$ cat config.mk
export PLATFORM = ihp-sg13g2
export DESIGN_NAME = serializer_flat
export DESIGN_NICKNAME = d
export VERILOG_FILES = /design/src/rtl/fsk_pkg.sv /design/src/rtl/serializer_if.sv /design/src/rtl/serializer_bit_timer.sv /design/src/rtl/serializer.sv /design/src/flat_wrapper.sv
export SDC_FILE = /design/constraint.sdc
export NUM_CORES = 1
export LEC_CHECK = 0
export BUFFER_PORTS_ARGS = -buffer_cell sg13g2_buf_2
export CORE_MARGIN = 22
export CORE_UTILIZATION = 55
export CTS_CLUSTER_DIAMETER = 200
export DETAILED_ROUTE_END_ITERATION = 16
export GPL_TIMING_DRIVEN = 1
export PLACE_DENSITY = 0.84
export SLEW_MARGIN = 20
export SYNTH_ARGS = -nofsm -noshare
export SYNTH_HDL_FRONTEND = slang
export SYNTH_SLANG_ARGS = --single-unit
$ cat constraint.sdc
create_clock -name sysclk -period 3.6 [get_ports sysclk]
set_input_delay 0 -clock sysclk [delete_from_list [all_inputs] [get_ports sysclk]]
set_output_delay 0 -clock sysclk [all_outputs]
set_load 0.01 [all_outputs]
$ cat src/rtl/fsk_pkg.sv
// Shared constants and state type for the FSK link framers.
package fsk_pkg;

    localparam int   BIT_CYCLES  = 16;
    localparam int   DATA_WIDTH  = 12;
    localparam int   FRAME_BITS  = 13;
    localparam logic IDLE_LEVEL  = 1'b1;
    localparam logic START_LEVEL = 1'b0;

    localparam int   CYC_W = $clog2(BIT_CYCLES);
    localparam int   BIT_W = $clog2(DATA_WIDTH);

    typedef enum logic [1:0] {
        IDLE  = 2'd0,
        START = 2'd1,
        DATA  = 2'd2
    } tx_state_t;

endpackage

$ cat src/rtl/serializer_if.sv
// Parallel-word valid/ready handshake into the serializer.
interface serializer_if;
    import fsk_pkg::*;

    logic [DATA_WIDTH-1:0] TX_Data;
    logic                  TX_Valid;
    logic                  TX_Ready;

    modport master (output TX_Data, output TX_Valid, input TX_Ready);
    modport slave  (input TX_Data, input TX_Valid, output TX_Ready);

endinterface

$ cat src/rtl/serializer_bit_timer.sv
// Per-bit cycle counter: ticks on the last cycle of each bit period.
module bit_timer #(
    parameter int CYCLES = 16,
    parameter int W      = 4
) (
    input  logic clk_i,
    input  logic rst_i,
    input  logic clear_i,
    input  logic en_i,
    output logic tick_o
);

    logic [W-1:0] cnt_q;
    logic [W-1:0] cnt_d;

    assign tick_o = (cnt_q == W'(CYCLES - 1));

    // Next count: held at zero while disabled or on a load, wraps on tick.
    always_comb begin
        cnt_d = cnt_q;
        if (clear_i || !en_i) begin
            cnt_d = '0;
        end else if (tick_o) begin
            cnt_d = '0;
        end else begin
            cnt_d = cnt_q + W'(1);
        end
    end

    // Counter register.
    always_ff @(posedge clk_i) begin
        if (rst_i) begin
            cnt_q <= '0;
        end else begin
            cnt_q <= cnt_d;
        end
    end

endmodule

$ cat src/rtl/serializer.sv
// Transmit framer: start bit (0) then DATA_WIDTH bits MSB first, gapless
// back-to-back frames via a one-word holding register.
module serializer
    import fsk_pkg::*;
(
    input  logic         sysclk,
    input  logic         reset,
    serializer_if.slave  tx,
    output logic         serial_out,
    output logic         TX_Status,
    output logic         frame_done
);

    tx_state_t             state_q, state_d;
    logic [DATA_WIDTH-1:0] shift_q, shift_d;
    logic [DATA_WIDTH-1:0] hold_data_q, hold_data_d;
    logic                  hold_valid_q, hold_valid_d;
    logic [BIT_W-1:0]      bit_cnt_q, bit_cnt_d;
    logic                  serial_q, serial_d;
    logic                  frame_done_q, frame_done_d;
    logic                  load_s;
    logic                  accept_s;
    logic                  tick_s;

    assign tx.TX_Ready = !hold_valid_q;
    assign accept_s    = tx.TX_Valid && !hold_valid_q;
    assign serial_out  = serial_q;
    assign frame_done  = frame_done_q;
    assign TX_Status   = (state_q != IDLE);

    bit_timer #(
        .CYCLES (BIT_CYCLES),
        .W      (CYC_W)
    ) u_bit_timer (
        .clk_i   (sysclk),
        .rst_i   (reset),
        .clear_i (load_s),
        .en_i    (state_q != IDLE),
        .tick_o  (tick_s)
    );

    // Frame sequencing, shifter and holding-register next state.
    always_comb begin
        state_d      = state_q;
        shift_d      = shift_q;
        hold_data_d  = hold_data_q;
        hold_valid_d = hold_valid_q;
        bit_cnt_d    = bit_cnt_q;
        serial_d     = serial_q;
        frame_done_d = 1'b0;
        load_s       = 1'b0;

        case (state_q)
            IDLE: begin
                serial_d = IDLE_LEVEL;
                if (hold_valid_q) begin
                    load_s   = 1'b1;
                    shift_d  = hold_data_q;
                    serial_d = START_LEVEL;
                    state_d  = START;
                end else begin
                    state_d  = IDLE;
                end
            end
            START: begin
                if (tick_s) begin
                    serial_d  = shift_q[DATA_WIDTH-1];
                    bit_cnt_d = '0;
                    state_d   = DATA;
                end else begin
                    state_d   = START;
                end
            end
            DATA: begin
                if (tick_s && (bit_cnt_q == BIT_W'(DATA_WIDTH - 1))) begin
                    frame_done_d = 1'b1;
                    if (hold_valid_q) begin
                        load_s   = 1'b1;
                        shift_d  = hold_data_q;
                        serial_d = START_LEVEL;
                        state_d  = START;
                    end else begin
                        serial_d = IDLE_LEVEL;
                        state_d  = IDLE;
                    end
                end else if (tick_s) begin
                    shift_d   = {shift_q[DATA_WIDTH-2:0], 1'b0};
                    serial_d  = shift_q[DATA_WIDTH-2];
                    bit_cnt_d = bit_cnt_q + BIT_W'(1);
                end else begin
                    state_d   = DATA;
                end
            end
            default: begin
                serial_d = IDLE_LEVEL;
                state_d  = IDLE;
            end
        endcase

        // A new accept wins over a same-edge reload of the holding register.
        if (accept_s) begin
            hold_data_d  = tx.TX_Data;
            hold_valid_d = 1'b1;
        end else if (load_s) begin
            hold_valid_d = 1'b0;
        end else begin
            hold_valid_d = hold_valid_q;
        end
    end

    // State and datapath registers.
    always_ff @(posedge sysclk) begin
        if (reset) begin
            state_q      <= IDLE;
            shift_q      <= '0;
            hold_data_q  <= '0;
            hold_valid_q <= 1'b0;
            bit_cnt_q    <= '0;
            serial_q     <= IDLE_LEVEL;
            frame_done_q <= 1'b0;
        end else begin
            state_q      <= state_d;
            shift_q      <= shift_d;
            hold_data_q  <= hold_data_d;
            hold_valid_q <= hold_valid_d;
            bit_cnt_q    <= bit_cnt_d;
            serial_q     <= serial_d;
            frame_done_q <= frame_done_d;
        end
    end

endmodule
$ cat src/flat_wrapper.sv
// flat-port wrapper written by rule: the top's interface ports become plain ports
module serializer_flat import fsk_pkg::*;
  (sysclk, reset, serial_out, TX_Status, frame_done, tx_TX_Data, tx_TX_Valid, tx_TX_Ready);
  serializer_if tx_i ();
  input  logic sysclk;
  input  logic reset;
  output logic serial_out;
  output logic TX_Status;
  output logic frame_done;
  input wire logic [$bits(tx_i.TX_Data)-1:0] tx_TX_Data;
  input wire logic [$bits(tx_i.TX_Valid)-1:0] tx_TX_Valid;
  output wire logic [$bits(tx_i.TX_Ready)-1:0] tx_TX_Ready;
  assign tx_i.TX_Data = tx_TX_Data;
  assign tx_i.TX_Valid = tx_TX_Valid;
  assign tx_TX_Ready = tx_i.TX_Ready;
  serializer u_core (.sysclk(sysclk), .reset(reset), .tx(tx_i), .serial_out(serial_out), .TX_Status(TX_Status), .frame_done(frame_done));
endmodule
# After elaboration in Yosys (flattened, before gate mapping)
# Cells that the tools add are included.
[op_classes]
n_reduce_logical = 15
eq_ne = 9
n_mux = 24
addsub = 2
bitwise = 1
[ops]
columns = ["cell", "n"]
rows = [
  ["12-bit 2-to-1 mux", 3],
  ["12-bit case mux with 2 select lines", 1],
  ["4-bit 2-to-1 mux", 3],
  ["1-bit 2-to-1 mux", 10],
  ["4-bit by 1-bit adder with 4-bit output (second input constant)", 2],
  ["4-bit equality test (second input constant)", 2],
  ["4-bit case mux with 2 select lines", 1],
  ["2-bit nonzero test", 4],
  ["2-bit 2-to-1 mux", 3],
  ["2-bit case mux with 3 select lines", 1],
  ["2-bit by 1-bit != test with 1-bit output (second input constant)", 2],
  ["2-bit AND reduction", 2],
  ["4-bit AND reduction", 1],
  ["3-bit by 1-bit != test with 1-bit output (second input constant)", 1],
  ["3-bit != test (second input constant)", 1],
  ["1-bit case mux with 3 select lines", 1],
  ["3-bit OR reduction", 1],
  ["2-bit by 1-bit equality test with 1-bit output (second input constant)", 1],
  ["2-bit equality test (second input constant)", 1],
  ["1-bit logical AND", 2],
  ["1-bit zero test", 2],
  ["2-bit zero test", 1],
  ["2-bit != test (second input constant)", 1],
  ["1-bit case mux with 2 select lines", 1],
  ["3 further kinds", 3],
]
[totals]
out_inout_bits = 4
ff_bits = 37
word_cells = 59

# Depth between registers and ports, before layout
# Gate-level depths: netlist of the first run.
[logic_depth]
ltp_word = 6
ltp_mapped = 7
mapped_depth_nobuf = 5

# Hierarchy
# A second synthesis of the first run with hierarchy kept.
[hier_totals]
hier_cells = 217
hier_area_um2 = 3418.1
[by_module_without_submodules]
columns = ["mod", "area_each_um2", "cells_per_inst", "seq_area_each_um2", "instances"]
rows = [
  ["serializer", 3095.2, 199, 1616.6, 1],
  ["bit_timer", 323.0, 18, 196.0, 1],
]

# Least setup slack after synthesis of the first run
# No wires, ideal clock.
[synth_timing]
path_kind = "register to register"
startpoint = "reg u_core.u_bit_timer.cnt_q[0]"
endpoint = "reg u_core.shift_q[10]"
t_arrival_ns = 1.016
n_path_buf = 2
stages_incl_launch_ff = 8
period_less_slack_ns = 1.145
required_time_ns = 3.472
setup_slack_ns = 2.455
setup_ns = 0.128
path_cell_list = "dfrbpq_1 > and4_1 > buf_8 > nand3_1 > and2_1 > buf_4 > a22oi_1 > a21oi_1"
[synth_between]
elab_chain_cells = 4
word_cells_on_any_way = 6
classes_between = "2 x eq/ne; 2 x mux; 2 x reduce/logical"
[synth_rtl]
columns = ["item", "line_no", "source"]
rows = [
  ["start, declared", "serializer_bit_timer.sv:13", "logic [W-1:0] cnt_q;"],
  ["start signal, assigned", "serializer_bit_timer.sv:35", "cnt_q <= cnt_d;"],
  ["4-bit equality test *", "serializer_bit_timer.sv:16", "assign tick_o = (cnt_q == W'(CYCLES - 1));"],
  ["1-bit logical AND", "serializer.sv:75", "if (tick_s && (bit_cnt_q == BIT_W'(DATA_WIDTH - 1))) begin"],
  ["12-bit 2-to-1 mux / 3-bit by 1-bit != test with 1-bit output (equally long branches)", "--", ""],
  ["12-bit case mux with 2 select lines / 2-bit AND reduction (equally long branches)", "--", ""],
  ["end signal, assigned", "serializer.sv:123", "shift_q <= shift_d;"],
  ["end, declared", "serializer.sv:15", "logic [DATA_WIDTH-1:0] shift_q, shift_d;"],
]
# Every way passes the cells marked *; elsewhere a longest branch is shown, timed or not.
# A chain may end at the register's enable or synchronous reset.

# Worst setup path after layout of the first run
[layout_timing]
startpoint = "reg u_core.u_bit_timer.cnt_q[0]"
endpoint = "reg u_core.shift_q[6]"
# Same word-level chain as after synthesis.

==> results of run 1 <==
==> area by class of cell <==
type	instances	area [µm²]
timing repair buffer	42	455
inverter	7	38.1
sequential	37	1810
clock inverter	3	16.3
fill	285	1760
clock buffer	9	131
tie	37	269
multi-input combinational	141	1290
==> report_power, final <==
group | switching [µW] | internal (µW) | total (µW)
Combinational | 34.8 | 26.0 | 60.8
Clock | 88.5 | 93.9 | 182
Sequential | 10.1 | 583 | 594
Total | 133 | 703 | 837
==> stage by stage <==
step / area (µm²) / hold slack [ns]
after detailed placement: 3650 / 0.175
after CTS: 4010 / 0.00424
final: 4010 / 0.0120
after floorplan: 3510 / 0.106
after global placement: 3650 / 0.171
after global routing: 4010 / 0.00912
==> layer usage <==
layer   routed length, µm  vias to the layer above
Metal5                 19                        -
Metal1                  -                      836
Metal2               3060                      649
Metal4                146                        2
Metal3               2220                       31
==> worst max-delay path, delay by kind of cell, from the launching register on <==
family | cells | cell delay, ns
compound gates | 4 | 0.51
buf+inv | 2 | 0.41
simple gates | 1 | 0.27
flops | 1 | 0.23
==> cells by family (layout without fill, tap and decap cells) <==
logic type,after synthesis,after routing,synth area share [%]
and+or+nand+nor,69,69,17.3
AOI/OAI and AO/OA,68,68,20.5
other,1,37,0.223
buffers and inverters,18,61,4.41
DFF,37,37,55.8
xor gates and xnor gates,4,4,1.79
==> layout by cell type, fill, tap and decap left out, types with 10 or more instances in the layout <==
master	instances
o21ai_1	18
nand2_1	35
nor2_1	11
buf_1	11
dlygate4sd3_1	13
tiehi	37
buf_2	18
inv_1	10
a21oi_1	32
dfrbpq_1	37
a22oi_1	12
==> flip-flops by register name, indices dropped and copies added, names as in the netlist <==
signal / cells
u_core.bit_cnt_q: 4
u_core.frame_done: 1
u_core.hold_data_q: 12
u_core.hold_valid_q: 1
u_core.serial_out: 1
u_core.shift_q: 12
u_core.state_q: 2
u_core.u_bit_timer.cnt_q: 4
==> repair_timing <==
action / CTS / global route
setup buffers: 0 / 0
hold buffers: 13 / 0
hold endpoints to repair: 17 / 0
==> worst paths after layout <==
| kind | from | to | slack, ns | cells after the start |
|---|---|---|---|---|
| worst max-delay path | u_core.u_bit_timer.cnt_q[0] | u_core.shift_q[6] | 2.05 | 7 |
| worst min-delay path | tx_TX_Valid | u_core.hold_valid_q | 0.01 | 3 |
| worst max register to register | u_core.u_bit_timer.cnt_q[0] | u_core.shift_q[6] | 2.05 | 7 |
| worst min register to register | u_core.hold_data_q[1] | u_core.hold_data_q[1] | 0.31 | 2 |
==> results.cfg, run 1 <==
[timing]
worst_slack_ns = 2.05
timing.final.crit_share_pct = 42.9
slew_violations = 0
fmax_mhz = 647
setup_tns_ns = 0
final-hold-violation-count = 0
setup_viol = 0
rsz0062_at_grt = false
finalClockSkew_ns = 0.00467
worst_slew_pin_slew_ns = 0.293
drv_fanout = 0
period_minus_slack_ns = 1.55
slew_headroom_pct = 88.3

[route]
routed_wl_um = 5450
initialDrtViolationCount = 75
vias = 1518
dr.pass1.iters = 4
antenna_left = 0
wire_per_inst_um = 19.7
drcViolationCount = 0
via_per_inst = 5.50

[worst_setup_path]
timing.critical_path.fanout_max = 8
max_stage_delay_ns = 0.27
path_cells = and4_1, o21ai_1, a21oi_1, buf_1, buf_1, o21ai_1, a21oi_1
startpoint_type = flip-flop
path_class = reg2reg
worst_ep_arrival_time_ns = 1.64
critPathCaptureType = flip-flop
cp.required_ns = 3.70
slowest_stage = and4_1

[power]
peakVddDrop_uv = 2500
power.total_uw = 837
p_per_area_nw_per_um2 = 209
p_leak_uw = 0.128

[floorplan]
start_util_pct = 56.3
row_count = 20
tap_cells = 0
core-area_um2 = 5770
die_x_um = 121
die_height_um = 121
io_pins = 19
die-area_um2 = 14600

[clock_network]
cts_sinks = 37
clk_pin_slew_worst_paths_ns = 0.04
post_cts_resized = 0
cts_buffer_depth = 2
h-tree-depth = 3
clock_latency_ns = 0.22
numCtsBuffers = 9
root_buffer = buf_4
cts_tree = done

[synthesis]
ys_ff_latch = 37
yosysSeqAreaShare_pct = 55.8
yosysWarnings = 1
synth_area_leader_cell = dfrbpq_1
synthFlopType = dfrbpq_1
synth.top_cell.area_share_pct = 55.8
synth_area_per_cell_um2 = 16.5
syn_area_um2 = 3250
synth.distinct_cells = 26
synth.most_common_cell = dfrbpq_1
synth_area_leaders = dfrbpq_1 56%, a21oi_1 8.9%, nand2_1 7.8%, o21ai_1 5.0%, a22oi_1 4.0%
netlist_top_cells_count = 37 x dfrbpq_1, 35 x nand2_1, 32 x a21oi_1
synthCells = 197

[layout]
layout.nets = 290
synthToLayoutAreaGrowth_pct = 23.3
n_antenna_cell = 0
finalCoreUtilization_pct = 69.5
drive_above_1_share_pct = 10.1
stdcell_count = 276

[placed_design]
dpl.hpwl_um = 3890
place.gp.congestion = 0.491
post-place-cells = 251
io_buffers = 18
dp_slack_ns = 2.08

[global_routing]
grt_pass1_wl_um = 9040
metal3_usage_pct = 8.48
metal2_usage_pct = 15.9
grt.metal4_usage_pct = 0
grt_overflow_total = 0
grt_max_degree = 9
gr-max-usage-layer = Metal2
track_usage_pct = 5.84
antenna_found_initial = 0
grt_pass1_vias = 1520

[hold_path]
hold_path.class = in2reg

[outcome]
status = completed

[job]
maxCapViolCount = 0
Note: power is estimated with default switching activity, not from simulation.
==> run 2, diff against run 1 <==
==> constraint.sdc (replaced) <==
create_clock -name sysclk -period 1.55 [get_ports sysclk]
set_input_delay 0 -clock sysclk [delete_from_list [all_inputs] [get_ports sysclk]]
set_output_delay 0 -clock sysclk [all_outputs]
set_load 0.01 [all_outputs]
==> run 2 against run 1 <==
Against the previous run:
- core utilization is 0.13 points higher
- first-iteration DRC count is 69% higher
- via count is 4.5% higher
- sequential power is 130% higher
- clock power is 130% higher
- register-to-register slack worse by 1.9 ns
- setup slack worse by 1.9 ns
==> results.cfg, run 2 (synthesized netlist as in run 1, its figures left out) <==
[floorplan]
io_pins = 19
die-area_um2 = 14600
row_count = 20
die_height_um = 121
tap_cells = 0
start_util_pct = 56.3
core-area_um2 = 5770
die_x_um = 121

[clock_network]
postCtsSetupRepairBufs = 0
cts_sinks = 37
clk_pin_slew_worst_paths_ns = 0.04
clock_latency_ns = 0.22
h-tree-depth = 3
root_buffer = buf_4
cts_tree = done
cts_buffer_depth = 2
numCtsBuffers = 9

[route]
wire_per_inst_um = 20.9
dr.pass1.iters = 4
drcViolationCount = 0
antenna_left = 0
routed_wl_um = 5800
via_per_inst = 5.73
initialDrtViolationCount = 127
vias = 1586

[timing]
fmax_mhz = 695
worst_slack_ns = 0.110
drv_fanout = 0
setup_tns_ns = 0
finalClockSkew_ns = 0.00532
slew_headroom_pct = 89.3
timing.final.crit_share_pct = 92.9
setup_viol = 0
holdWs_ns = 0.0186
slew_violations = 0
period_minus_slack_ns = 1.44
worst_slew_pin_slew_ns = 0.268
final-hold-violation-count = 0
rsz0062_at_grt = false

[layout]
drive_above_1_share_pct = 10.1
synthToLayoutAreaGrowth_pct = 23.6
postLayoutCellArea_um2 = 4020
layout.nets = 291
reg_top3 = u_core.hold_data_q x12, u_core.shift_q x12
mostFrequentLayoutCells = 37 x dfrbpq_1, 37 x tiehi, 35 x nand2_1, 32 x a21oi_1
n_antenna_cell = 0
finalCoreUtilization_pct = 69.6

[power]
peakVddDrop_uv = 6590
p_leak_uw = 0.130
p_per_area_nw_per_um2 = 486

[worst_setup_path]
cp_top_family = simple AND/OR/NAND/NOR gates
max_stage_delay_ns = 0.27
path_cells = and4_1, nand3_1, and2_1, buf_1, a22oi_1, a21oi_1
cp.required_ns = 1.64
timing.critical_path.fanout_max = 7
startpoint_type = flip-flop
slowest_stage = and4_1
worst_ep_arrival_time_ns = 1.53
path_class = reg2reg
critPathCaptureType = flip-flop
cp.buffers_inverters = 1

[placed_design]
place.gp.congestion = 0.490
dpl_cell_area_um2 = 3660
dpl.hpwl_um = 4100
io_buffers = 18
dp_slack_ns = 0.166

[global_routing]
grt_pass1_wl_um = 9530
track_usage_pct = 6.00
grt_max_degree = 9
antenna_found_initial = 0
grt_pass1_vias = 1578
grt_overflow_total = 0

[job]
maxCapViolCount = 0

[hold_path]
hold_path.class = in2reg

[outcome]
status = completed
## run 2: changes by cell type in the layout (fill, tap and decap cells not counted)
cell   change
buf_1      +1
## run 2: what timing repair did
item | 4_1_cts | 5_1_grt
endpoints found under the hold margin | 17 | 0
endpoints found under the setup margin | 0 | 0
gates resized for setup | 0 | 0
hold buffers | 13 | 0
## run 2: power by group
group / switching [µW] / total, µW / internal [µW]
Sequential: 25.2 / 1380 / 1360
Combinational: 82.0 / 143 / 61.0
Clock: 208 / 426 / 218
## run 2: cell type report
type                            count  area, µm²
Sequential cell                    37       1810
Fill cell                         277       1750
Multi-Input combinational cell    141       1290
Timing Repair Buffer               43        463
Tie cell                           37        269
Clock buffer                        9        131
Inverter                            7       38.1
Clock inverter                      3       16.3
## run 2: metrics by stage
stage	power, µW	cells
after CTS	1960	277
after global routing	2020	277
after global placement	1510	252
after floorplan	1470	233
after detailed placement	1510	252
final	1950	277
## run 2: tightest hold or removal path, delay by kind of cell
kind / cells / cell delay [ns]
compound gates: 1 / 0.09
buf+inv: 1 / 0.07
simple gates: 1 / 0.04
## run 2: path summary, 6_finish.rpt
path	startpoint	end	slack, ns	depth (start not counted)
max	u_core.u_bit_timer.cnt_q[0]	u_core.shift_q[7]	0.11	6
min	tx_TX_Valid	u_core.hold_valid_q	0.02	3
max reg2reg	u_core.u_bit_timer.cnt_q[0]	u_core.shift_q[7]	0.11	6
min reg2reg	u_core.hold_data_q[1]	u_core.hold_data_q[1]	0.31	2
## run 2: layer usage
layer	global-route usage (%)	wire, µm	vias up
Metal5	0	0	-
Metal4	0.235	176	0
Metal2	16.1	3220	710
Metal3	8.71	2400	34
Metal1	-	-	842
